[src/rtl/uart_pkg.sv]
// Shared UART definitions: FSM state encoding, parity type and supported prescale values.
package uart_pkg;

  typedef enum logic [2:0] {
    IDLE   = 3'd0,
    START  = 3'd1,
    DATA   = 3'd2,
    PARITY = 3'd3,
    STOP   = 3'd4
  } uart_state_e;

  localparam logic EVEN = 1'b0;
  localparam logic ODD  = 1'b1;

  localparam int PRESCALE_8  = 8;
  localparam int PRESCALE_16 = 16;
  localparam int PRESCALE_32 = 32;

endpackage

[src/rtl/uart_rx_data_sampling.sv]
// Takes three samples around the middle of each bit and majority-votes them.
// The voted bit is stable from edge_cnt = Prescale/2+2 until the next bit's samples.
module uart_rx_data_sampling #(
  parameter int PRESCALE_W = 6
) (
  input  logic                  CLK,
  input  logic                  RST,
  input  logic                  RX_IN,
  input  logic [PRESCALE_W-1:0] edge_cnt,
  input  logic [PRESCALE_W-1:0] Prescale,
  output logic                  sampled_bit,
  output logic                  sample_done
);

  localparam logic [PRESCALE_W-1:0] ONE = 1;
  localparam logic [PRESCALE_W-1:0] TWO = 2;

  logic [PRESCALE_W-1:0] half;
  logic [2:0]            smp;

  assign half = Prescale >> 1;

  always_ff @(posedge CLK or negedge RST) begin
    if (!RST) begin
      smp <= 3'b111;
    end else begin
      if (edge_cnt == half - ONE) smp[0] <= RX_IN;
      if (edge_cnt == half)       smp[1] <= RX_IN;
      if (edge_cnt == half + ONE) smp[2] <= RX_IN;
    end
  end

  assign sampled_bit = (smp[0] & smp[1]) | (smp[0] & smp[2]) | (smp[1] & smp[2]);
  assign sample_done = (edge_cnt >= half + TWO);

endmodule

[src/rtl/uart_rx.sv]
// UART receiver: oversampled, majority-voted, LSB-first deserializer with optional parity
// and stop-bit checks; one-cycle data_valid / par_err / stp_err strobes at frame end.
module uart_rx
  import uart_pkg::*;
#(
  parameter int DATA_WIDTH = 8,
  parameter int PRESCALE_W = 6
) (
  input  logic                  CLK,
  input  logic                  RST,
  input  logic                  RX_IN,
  input  logic [PRESCALE_W-1:0] Prescale,
  input  logic                  PAR_EN,
  input  logic                  PAR_TYP,
  output logic [DATA_WIDTH-1:0] P_DATA,
  output logic                  data_valid,
  output logic                  par_err,
  output logic                  stp_err
);

  localparam int BCW = $clog2(DATA_WIDTH + 1);
  localparam logic [PRESCALE_W-1:0] ONE = 1;

  uart_state_e           state, state_nxt;
  logic [PRESCALE_W-1:0] edge_cnt, prescale_q;
  logic [BCW-1:0]        bit_cnt;
  logic                  par_en_q, par_typ_q, par_mismatch;
  logic [DATA_WIDTH-1:0] shift_reg;
  logic                  smp_bit, smp_done, bit_end, start_det;

  uart_rx_data_sampling #(.PRESCALE_W(PRESCALE_W)) u_sampling (
    .CLK         (CLK),
    .RST         (RST),
    .RX_IN       (RX_IN),
    .edge_cnt    (edge_cnt),
    .Prescale    (prescale_q),
    .sampled_bit (smp_bit),
    .sample_done (smp_done)
  );

  assign bit_end   = smp_done && (edge_cnt == prescale_q - ONE);
  assign start_det = ((state == IDLE) && !RX_IN) || ((state == STOP) && bit_end && !RX_IN);

  always_ff @(posedge CLK or negedge RST) begin
    if (!RST) state <= IDLE;
    else      state <= state_nxt;
  end

  always_comb begin
    state_nxt = state;
    case (state)
      IDLE:   if (!RX_IN) state_nxt = START;
      START:  if (bit_end) state_nxt = smp_bit ? IDLE : DATA;
      DATA:   if (bit_end && bit_cnt == BCW'(DATA_WIDTH - 1)) state_nxt = par_en_q ? PARITY : STOP;
      PARITY: if (bit_end) state_nxt = STOP;
      STOP:   if (bit_end) state_nxt = RX_IN ? IDLE : START;
      default: state_nxt = IDLE;
    endcase
  end

  always_ff @(posedge CLK or negedge RST) begin
    if (!RST) begin
      edge_cnt     <= '0;
      prescale_q   <= '0;
      bit_cnt      <= '0;
      par_en_q     <= 1'b0;
      par_typ_q    <= 1'b0;
      par_mismatch <= 1'b0;
      shift_reg    <= '0;
      P_DATA       <= '0;
      data_valid   <= 1'b0;
      par_err      <= 1'b0;
      stp_err      <= 1'b0;
    end else begin
      data_valid <= 1'b0;
      par_err    <= 1'b0;
      stp_err    <= 1'b0;

      // The falling edge seen in IDLE is itself edge 0 of the start bit.
      if (start_det) begin
        prescale_q   <= Prescale;
        par_en_q     <= PAR_EN;
        par_typ_q    <= PAR_TYP;
        par_mismatch <= 1'b0;
        bit_cnt      <= '0;
        edge_cnt     <= (state == IDLE) ? ONE : '0;
      end else if (state != IDLE) begin
        edge_cnt <= bit_end ? '0 : edge_cnt + ONE;
      end

      if (state == DATA && bit_end) begin
        shift_reg <= {smp_bit, shift_reg[DATA_WIDTH-1:1]};
        bit_cnt   <= bit_cnt + 1'b1;
      end

      if (state == PARITY && bit_end)
        par_mismatch <= smp_bit ^ (^shift_reg) ^ (par_typ_q == ODD);

      if (state == STOP && bit_end) begin
        stp_err <= ~smp_bit;
        par_err <= par_mismatch;
        if (smp_bit && !par_mismatch) begin
          P_DATA     <= shift_reg;
          data_valid <= 1'b1;
        end
      end
    end
  end

endmodule

[config.mk]
export PLATFORM = ihp-sg13g2
export DESIGN_NAME = uart_rx
export DESIGN_NICKNAME = d
export VERILOG_FILES = /design/src/rtl/uart_pkg.sv /design/src/rtl/uart_rx_data_sampling.sv /design/src/rtl/uart_rx.sv
export SDC_FILE = /design/constraint.sdc
export NUM_CORES = 1
export LEC_CHECK = 0
export BUFFER_PORTS_ARGS = -buffer_cell sg13g2_buf_2
export CORE_ASPECT_RATIO = 2
export CORE_MARGIN = 20
export CORE_UTILIZATION = 60
export CTS_CLUSTER_SIZE = 6
export DETAILED_ROUTE_END_ITERATION = 7
export PLACE_DENSITY = 0.92
export RECOVER_POWER = 50
export SYNTH_ARGS = -nofsm -noshare
export SYNTH_HDL_FRONTEND = slang
export SYNTH_HIERARCHICAL = 1
export SYNTH_SLANG_ARGS = --single-unit
[constraint.sdc]
create_clock -name CLK -period 2.1 [get_ports CLK]
set_input_delay 0.21 -clock CLK [delete_from_list [all_inputs] [get_ports CLK]]
set_output_delay 0.21 -clock CLK [all_outputs]
set_load 0.03 [all_outputs]
==> results of run 1 <==
per-layer routing:
layer / up-vias / GRT usage (%) / part of all wire, %
Metal1: 1065 / - / -
Metal5: - / 0 / 0.34
Metal2: 959 / 22.1 / 56
Metal3: 112 / 7.91 / 33
Metal4: 4 / 0.716 / 10
stage by stage:
step	std cells	util (%)
after floorplan	270	-
after global placement	304	64.8
after detailed placement	304	64.8
after CTS	317	66.9
after global routing	317	66.6
final	317	66.6
area by class of cell:
cell class / instances / area, um^2
Fill cell: 380 / 2520
Timing Repair Buffer: 45 / 347
Clock inverter: 4 / 21.8
Sequential cell: 44 / 2160
Clock buffer: 9 / 131
Inverter: 15 / 81.6
Multi-Input combinational cell: 200 / 2290
critical path: stages, from the launching register on:
cell             delay [ps]
sg13g2_dfrbpq_1         240
sg13g2_and2_1           190
sg13g2_o21ai_1           90
sg13g2_a21oi_1          110
sg13g2_nor4_1            70
sg13g2_a22oi_1          100
sg13g2_nand2_1          100
sg13g2_or3_1            240
sg13g2_nor4_2           150
sg13g2_buf_1            240
sg13g2_mux2_1           220
report_power, final:
part	switching (W)	total, W	internal [W]
clock	0.000187	0.000350	0.000163
combinational	0.000612	0.00116	0.000545
sequential	0.000197	0.00164	0.00144
kinds of logic (layout without fill, tap and decap cells):
logic type             Yosys count  count (layout)  synth area share [%]
multiplexers                    33              33                  12.7
buffers and inverters           26              73                  5.66
flip-flops                      44              44                  45.7
AND/OR/NAND/NOR                102             102                  19.9
XOR/XNOR                        23              23                  7.09
AO/OA/AOI/OAI                   42              42                  8.93
worst paths after layout:
check,start,depth (start not counted),to
min,Prescale[1],2,prescale_q[1]
max reg2reg,prescale_q[3],10,P_DATA[4]
max,prescale_q[3],10,P_DATA[4]
min reg2reg,par_mismatch,1,data_valid
max in group asynchronous,RST,3,P_DATA[5]
min in group asynchronous,RST,1,par_mismatch
synthesized netlist by cell type:
cell             instances
sg13g2_nor2_1           16
sg13g2_nor4_2            3
sg13g2_nor2b_1          12
sg13g2_xor2_1           12
sg13g2_and3_1            1
sg13g2_a22oi_1           7
sg13g2_buf_2             2
sg13g2_buf_8             3
sg13g2_nand2b_1         12
sg13g2_buf_4             2
sg13g2_a21o_1            3
sg13g2_a221oi_1          2
sg13g2_nor3_1           10
sg13g2_or4_1             1
sg13g2_a21oi_1          13
sg13g2_xnor2_1          11
sg13g2_or2_1             2
sg13g2_mux2_1           33
sg13g2_dfrbpq_1         44
sg13g2_nand4_1           6
sg13g2_nand3_1          10
sg13g2_or3_1             2
sg13g2_inv_1            15
sg13g2_buf_1             3
sg13g2_nor4_1            4
sg13g2_nand2_1          18
sg13g2_buf_16            1
sg13g2_o21ai_1          16
sg13g2_a21oi_2           1
sg13g2_and2_1            5
==> key figures, run 1 <==
Status
  • Status: completed

Detailed routing
  • Average wire per cell in the routed design: 25.3 um
  • Detail-routed via count per cell: about 6.8
  • Post-detailed-routing wire length: about 8000 um
  • Total routed wire length on the Metal2 layer: between 4000 and 5000 um
  • Remaining design rule violation count: 0
  • Sum of Metal4 wire segment lengths after detailed routing: ~810 um
  • Total via count in the routed design: 2140
  • First-pass iteration count of the detailed router: 4
  • Initial drt markers: 197
  • Detail Route Metal3 WL: ~2700 um
  • Count of antenna-violating nets left after detailed routing: 0

Timing
  • Summed negative setup slack over all endpoints: 0 ps
  • Fin worst setup slack: 229 ps
  • Period minus WS final: roughly 1900 ps
  • Setup-failing EPs final: 0
  • Final hold violation count: 0
  • Pins over their fanout limit: 0
  • Skew final: slightly below 10 ps
  • Max-slew violation total from the final report: 0
  • Relative max-transition margin: a little over 80%
  • Unrepaired setup endpoints after global routing: no
  • Highest achievable clock rate: around 530 MHz
  • Worst-margin pin slew: roughly 440 ps
  • Period Utilization, post-route: approximately 89%
  • WHS: 168 ps

Cells and area
  • Post-layout net count: between 300 and 400
  • Commonest cells after routing, fill and taps aside: 44 x sg13g2_dfrbpq_1, 34 x sg13g2_buf_1, 33 x sg13g2_mux2_1, 19 x sg13g2_inv_1, 18 x sg13g2_nand2_1
  • Number of diodes added for antenna fixing: 0
  • Share of layout cells above drive strength 1: between 7 and 8%
  • Synth-to-Final Area Change: 6.66%
  • Final standard cell area without fillers: ~0.0050 mm^2
  • Leading cell type in the layout, fill and taps excluded: sg13g2_dfrbpq_1

Placement
  • Final weighted congestion of routability-driven global placement: roughly 0.47
  • Cell Area, Placed: approximately 0.0049 mm^2
  • Port Buf Inserts: 21
  • HPWL after DPL: between 6000 and 7000 um
  • Place WS: about 270 ps

Global routing
  • Wire length of the first global-routing pass: 12800 um
  • Vias in the first global route: just under 2000
  • Number of antenna violations at the first check in global routing: 0
  • Pin count of the biggest net entering global routing: 9
  • Global-route congestion overflow total: 0
  • GRT Overall Usage: 7.08%

Pwr
  • Worst IR drop on VDD: just under 0.006 V
  • Power consumption: 0.00315 W
  • Areal power density over the cells: roughly 630 mW/mm^2
  • Leakage power: between 150 and 200 nW

Floorplan
  • Initial core utilization: approximately 62%
  • Tapcell count: 0
  • Number of placed I/O pins: 22
  • Die Y: approximately 170 um
  • Die area: between 0.015 and 0.02 mm^2
  • Core area: 0.00755 mm^2
  • Die X-Extent: between 100 and 150 um
  • Number of cell rows: 32

Synthesis
  • Fraction of synthesized cell area taken by the top area cell type: approximately 46%
  • Netlist area before placement: ~0.0047 mm^2
  • Post-Syn Area per Cell: approximately 17 um^2
  • Number of synthesized register bits: 44
  • Synthesized netlist cell count: between 200 and 300
  • Cells taking the most area after synthesis: sg13g2_dfrbpq_1 46%, sg13g2_mux2_1 13%, sg13g2_xor2_1 3.7%
  • Post-synthesis sequential area ratio: between 40% and 50%
  • Net Count, Synth: about 280
  • Largest area contributor in the synthesized netlist: sg13g2_dfrbpq_1
  • Distinct cells, synth: 30
  • Synthesis Warnings: 4

Setup path
  • Worst Setup Start Kind: flip-flop
  • Data arrival time at the worst-slack endpoint: a little under 2000 ps
  • Critical path class: flip-flop to flip-flop
  • Data required time of the worst path: approximately 2200 ps
  • Worst R2R Setup Slack: around 230 ps
  • Max Fanout on Critical Path: 8
  • CP Capture Type: flip-flop

Clock tree
  • Clock buffer count from CTS: 9
  • H-tree depth reported by CTS: 3
  • Clock Latency Late Sink: 230 ps
  • Hold buffer count at cts: 0
  • Max clock buf depth: 2
  • Buffers inserted during post-CTS setup optimization: 0
  • Sink Count: 44
  • # resized after CTS: 0
  • Clock tree root buffer cell: sg13g2_buf_4
  • Clock transition time at the flip-flop clock pins of the worst setup and hold paths: 50 ps
  • Clock tree from TritonCTS: done

Worst hold path
  • Class of the tightest hold or removal check: primary input to flip-flop

Job
  • Number of maximum-capacitance constraint violations: 0
No activity file was read; power rests on OpenSTA's default activity.
==> run 2: changes to the inputs <==
clock period = 1.9 ns   (was 2.1 ns; I/O delays follow)
==> run 2 against run 1 <==
Effect of this change: power is 10% higher; die area unchanged; critical path depth fell by 2; routed wire length shrank 0.74%; register-to-register slack lost 80 ps; combinational power grew 9%; sequential cell count unchanged; clock skew decreased by 1.8 ps; non-clock buffer count up 1; via count is 0.14% lower; highest routed layer is now Metal4.
==> key figures, run 2 (synthesized netlist as in run 1, its figures left out) <==
Status
  • Status: completed

Floorplan
  • Number of cell rows: 32
  • Tapcell count: 0
  • Die Y: 165 um
  • Number of placed I/O pins: 22
  • Die area: 0.0170 mm^2
  • Die X-Extent: roughly 100 um
  • Initial core utilization: 62.4%
  • Core area: 0.00755 mm^2

Cells and area
  • Post-layout net count: between 300 and 400
  • Number of diodes added for antenna fixing: 0
  • Leading cell type in the layout, fill and taps excluded: sg13g2_dfrbpq_1
  • Share of layout cells above drive strength 1: ~9%
  • Filler cells: 373
  • Commonest cells after routing, fill and taps aside: 44 x sg13g2_dfrbpq_1, 33 x sg13g2_mux2_1, 32 x sg13g2_buf_1, 19 x sg13g2_inv_1, 18 x sg13g2_nand2_1
  • Post-layout util: 66.8%
  • Synth-to-Final Area Change: 6.97%
  • Finished Layout Cells: 318
  • Final standard cell area without fillers: 0.00504 mm^2

Detailed routing
  • Total via count in the routed design: ~2100
  • Total routed wire length on the Metal2 layer: between 4000 and 5000 um
  • Average wire per cell in the routed design: between 20 and 30 um
  • Sum of Metal4 wire segment lengths after detailed routing: a little under 700 um
  • Post-detailed-routing wire length: 7960 um
  • Initial drt markers: between 150 and 200
  • Remaining design rule violation count: 0
  • Count of antenna-violating nets left after detailed routing: 0
  • Detail-routed via count per cell: around 6.7
  • Detail Route Metal3 WL: 2570 um
  • First-pass iteration count of the detailed router: 4

Worst hold path
  • Number of cells on the worst hold path: 2
  • Min-delay src: Prescale[1]
  • Class of the tightest hold or removal check: primary input to flip-flop
  • Endpoint of the worst hold-timing path: prescale_q[1]

Timing
  • Final hold violation count: 0
  • Period minus WS final: ~1700 ps
  • Fin worst setup slack: roughly 150 ps
  • Skew final: slightly below 8 ps
  • Worst-margin pin slew: between 400 and 500 ps
  • Highest achievable clock rate: roughly 570 MHz
  • Period Utilization, post-route: between 90% and 100%
  • Pins over their fanout limit: 0
  • Relative max-transition margin: around 83%
  • Summed negative setup slack over all endpoints: 0 ps
  • Setup-failing EPs final: 0
  • Unrepaired setup endpoints after global routing: no
  • Max-slew violation total from the final report: 0

Job
  • Number of maximum-capacitance constraint violations: 0

Clock tree
  • Clock transition time at the flip-flop clock pins of the worst setup and hold paths: roughly 40 ps
  • # resized after CTS: 0
  • Max clock buf depth: 2
  • Buffers inserted during post-CTS setup optimization: 0
  • Clock buffer count from CTS: 9
  • Clock tree from TritonCTS: done
  • Hold buffer count at cts: 0
  • Sink Count: 44
  • H-tree depth reported by CTS: 3
  • Clock tree root buffer cell: sg13g2_buf_4
  • Clock Latency Late Sink: approximately 220 ps

Setup path
  • Data required time of the worst path: 1990 ps
  • Crit-path cells: nor4_2, xnor2_1, a221oi_1, or3_1, buf_1, buf_1, a22oi_1, o21ai_1
  • Most used cell, CP: sg13g2_buf_1
  • Worst Setup Start Kind: flip-flop
  • Master of the slowest instance on the critical path: sg13g2_a221oi_1
  • CP Capture Type: flip-flop
  • Worst R2R Setup Slack: roughly 150 ps
  • Largest stage delay, worst path: between 200 and 300 ps
  • Reg2reg path depth: 8
  • Data arrival time at the worst-slack endpoint: approximately 1800 ps
  • Crit. Startpoint: prescale_q[0]
  • Critical path class: flip-flop to flip-flop
  • R2R Path End: par_mismatch
  • Worst R2R Start: prescale_q[0]
  • Max Fanout on Critical Path: 8

Placement
  • Cell Area, Placed: a little under 0.005 mm^2
  • HPWL after DPL: around 6400 um
  • Final weighted congestion of routability-driven global placement: about 0.48
  • Place WS: 105 ps
  • Cells after DPL: about 310
  • Port Buf Inserts: 21

Pwr
  • Areal power density over the cells: slightly below 700 mW/mm^2
  • Leakage power: 181 nW
  • Worst IR drop on VDD: slightly below 0.008 V

Global routing
  • Pin count of the biggest net entering global routing: 9
  • GRT Overall Usage: 7.05%
  • Number of antenna violations at the first check in global routing: 0
  • Vias in the first global route: roughly 2000
  • Global-route congestion overflow total: 0
  • Wire length of the first global-routing pass: about 13000 um
==> run 2: layout make-up <==
class | instances | area [um^2] | share of cell area (%)
Timing Repair Buffer | 46 | 359 | 7.13
Sequential cell | 44 | 2160 | 42.8
Clock inverter | 4 | 21.8 | 0.432
Inverter | 15 | 81.6 | 1.62
Clock buffer | 9 | 131 | 2.59
Multi-Input combinational cell | 200 | 2290 | 45.5
==> run 2: critical path, delay by kind of cell (launching register included) <==
| family | cells | cell delay (ps) |
|---|---|---|
| AND/OR/NAND/NOR | 2 | 450 |
| buffers and inverters | 2 | 340 |
| AO/OA/AOI/OAI | 3 | 480 |
| flip-flops | 1 | 240 |
| XOR/XNOR | 1 | 110 |
==> run 2: power breakdown <==
group | internal, W | switching [W]
combinational | 0.000602 | 0.000662
clock | 0.000180 | 0.000196
sequential | 0.00159 | 0.000226
total | 0.00238 | 0.00108
==> run 2: stage by stage <==
stage	hold WS [ps]	total power, W
3_3_place_gp	286	0.00300
2_1_floorplan	282	0.00282
6_report	153	0.00346
3_5_place_dp	289	0.00306
4_1_cts	144	0.00345
5_1_grt	128	0.00366
==> run 2: worst max path at each step <==
stage                         endpoint  slack [ps]  cells past startpoint
final                     par_mismatch         150                      8
after global placement       P_DATA[3]         210                      8
after global routing       edge_cnt[2]          30                     11
after detailed placement     P_DATA[2]         100                     10
after CTS                    P_DATA[2]          80                     10
after floorplan              P_DATA[0]         310                     12
==> run 2: metal layers <==
metal | share of wire [%] | global-route usage [%]
Metal2 | 59 | 22.9
Metal3 | 32 | 7.64
Metal4 | 8.5 | 0.119
Metal5 | 0 | 0
==> run 3: changes to the inputs <==
CORE_UTILIZATION = 54   (was 60)
PLACE_DENSITY = 0.88   (was 0.92)
clock period = 1.5 ns   (was 1.9 ns; I/O delays follow)
==> run 3 against run 2 <==
Effect of this change: the run now ends with negative setup slack unresolved; final cell count grew 7.9%; die area grew 7.5%; global-route usage is essentially flat; setup slack lost 190 ps; combinational power grew 42%; critical path depth grew 2; sequential share of layout area shrank 1.8 points; clock power grew 35%; fmax grew 14%; clock-buffer cell count grew 3; critical endpoint is now P_DATA[3]; register-to-register slack lost 190 ps; highest routed layer unchanged; sequential cell count is the same.
==> key figures, run 3 (synthesized netlist as in run 1, its figures left out) <==
Status
  • Status: finished with violations
  • Failing checks: negative setup slack

Setup path
  • Max Fanout on Critical Path: 6
  • R2R Path End: P_DATA[3]
  • Critical path class: flip-flop to flip-flop
  • Data required time of the worst path: roughly 1600 ps
  • CP Capture Type: flip-flop
  • Worst R2R Start: prescale_q[2]
  • Data arrival time at the worst-slack endpoint: between 1500 and 2000 ps
  • Reg2reg path depth: 10
  • Worst Setup Start Kind: flip-flop
  • Worst R2R Setup Slack: -40 ps

Timing
  • Final hold violation count: 0
  • Worst-margin pin slew: approximately 370 ps
  • Max-slew violation total from the final report: 0
  • Period minus WS final: between 1500 and 2000 ps
  • Unrepaired setup endpoints after global routing: yes
  • Fin worst setup slack: -37.8 ps
  • Relative max-transition margin: between 80% and 90%
  • Pins over their fanout limit: 0
  • Highest achievable clock rate: around 650 MHz
  • Setup-failing EPs final: 8
  • Skew final: ~8.0 ps
  • Summed negative setup slack over all endpoints: -191 ps
  • Period Utilization, post-route: 103%

Cells and area
  • Share of layout cells above drive strength 1: 14.9%
  • Filler cells: around 440
  • Commonest cells after routing, fill and taps aside: 40 x sg13g2_buf_1, 38 x sg13g2_dfrbpq_1, 33 x sg13g2_mux2_1, 27 x sg13g2_buf_2, 19 x sg13g2_inv_1
  • Final standard cell area without fillers: ~0.0053 mm^2
  • Finished Layout Cells: ~340
  • Synth-to-Final Area Change: 12.4%
  • Number of diodes added for antenna fixing: 0
  • Leading cell type in the layout, fill and taps excluded: sg13g2_buf_1
  • Post-layout util: between 60 and 70%
  • Post-layout net count: approximately 350

Placement
  • Port Buf Inserts: 21
  • Cells after DPL: between 300 and 400
  • Cell Area, Placed: 0.00505 mm^2
  • HPWL after DPL: 6730 um
  • Final weighted congestion of routability-driven global placement: ~0.47

Floorplan
  • Initial core utilization: roughly 56%
  • Die X-Extent: between 100 and 150 um
  • Die area: around 0.018 mm^2
  • Die Y: roughly 170 um
  • Number of placed I/O pins: 22
  • Number of cell rows: 34
  • Tapcell count: 0
  • Core area: around 0.0085 mm^2

Global routing
  • Number of antenna violations at the first check in global routing: 0
  • Wire length of the first global-routing pass: 13400 um
  • Metal3 demand-to-capacity share in global routing: under 10%
  • Metal4 demand-to-capacity share in global routing: 0.217%
  • Pin count of the biggest net entering global routing: 9
  • GRT Overall Usage: 7.01%
  • Metal2 Use GR: 22.7%
  • Layer carrying the most global-route usage: Metal2
  • Global-route congestion overflow total: 0
  • Vias in the first global route: 2017

Clock tree
  • Clock Latency Late Sink: between 200 and 250 ps
  • Clock tree root buffer cell: sg13g2_buf_4
  • Clock buffer count from CTS: 9
  • H-tree depth reported by CTS: 3
  • Max clock buf depth: 2
  • Clock transition time at the flip-flop clock pins of the worst setup and hold paths: about 50 ps
  • Clock tree from TritonCTS: done
  • Sink Count: 44

Detailed routing
  • Average wire per cell in the routed design: approximately 25 um
  • First-pass iteration count of the detailed router: 4
  • Post-detailed-routing wire length: around 8500 um
  • Total via count in the routed design: between 2000 and 2500
  • Count of antenna-violating nets left after detailed routing: 0
  • Remaining design rule violation count: 0
  • Detail-routed via count per cell: about 6.5
  • Initial drt markers: between 150 and 200

Pwr
  • Leakage power: ~220 nW
  • Power consumption: approximately 0.0046 W
  • Areal power density over the cells: ~860 mW/mm^2
  • Worst IR drop on VDD: around 0.015 V

Worst hold path
  • Min-delay src: PAR_TYP
  • Class of the tightest hold or removal check: primary input to flip-flop
  • Endpoint of the worst hold-timing path: par_typ_q
  • Number of cells on the worst hold path: 2

Job
  • Number of maximum-capacitance constraint violations: 0
-- run 3: how the worst max path moves through the flow --
stage / startpoint / end / cells past startpoint
floorplan: prescale_q[3] / P_DATA[0] / 12
global placement: edge_cnt[0] / par_mismatch / 11
detailed placement: prescale_q[2] / P_DATA[3] / 10
CTS: prescale_q[2] / P_DATA[3] / 10
global route: prescale_q[2] / P_DATA[3] / 10
finish: prescale_q[2] / P_DATA[3] / 10
-- run 3: power breakdown --
part,internal (W),switching [W]
sequential,0.00203,0.000220
clock,0.000251,0.000257
combinational,0.000860,0.000930
total,0.00314,0.00141
-- run 3: metrics by stage --
| step | hold slack [ps] | setup WS (ps) |
|---|---|---|
| after CTS | 90.8 | -15.2 |
| final | 107 | -37.8 |
| after global placement | 305 | 9.24 |
| after global routing | 74.3 | -122 |
| after detailed placement | 306 | -71.0 |
| after floorplan | 247 | 5.20 |
-- run 3: cell type report --
type	instances	area, um^2	share of cell area [%]
repair buffers	68	581	11.0
flip-flops and latches	44	2170	40.9
clock buffers	12	152	2.88
inverters	15	81.6	1.54
multi-input cells	200	2290	43.3
clock inverters	4	21.8	0.411
-- run 3: repair_timing --
action | CTS | global route
setup buffers | 6 | 0
hold buffers | 0 | 0
pin swaps | 4 | 8
gates resized for setup | 5 | 8
setup endpoints to repair | 27 | 40
-- run 3: critical path, stage by stage, from the launching register on --
cell	delay, ps
sg13g2_dfrbpq_2	200
sg13g2_and2_2	110
sg13g2_buf_2	80
sg13g2_o21ai_1	50
sg13g2_nand3_1	120
sg13g2_a22oi_1	100
sg13g2_nand2_1	80
sg13g2_or3_1	170
sg13g2_nor4_2	160
sg13g2_buf_4	170
sg13g2_mux2_1	170
-- run 3: metal layers --
layer	wire, um	part of all wire, %	vias to the layer above
Metal5	0	0	-
Metal4	713	8.4	0
Metal3	2640	31	128
Metal2	5130	60	989
Metal1	-	-	1117
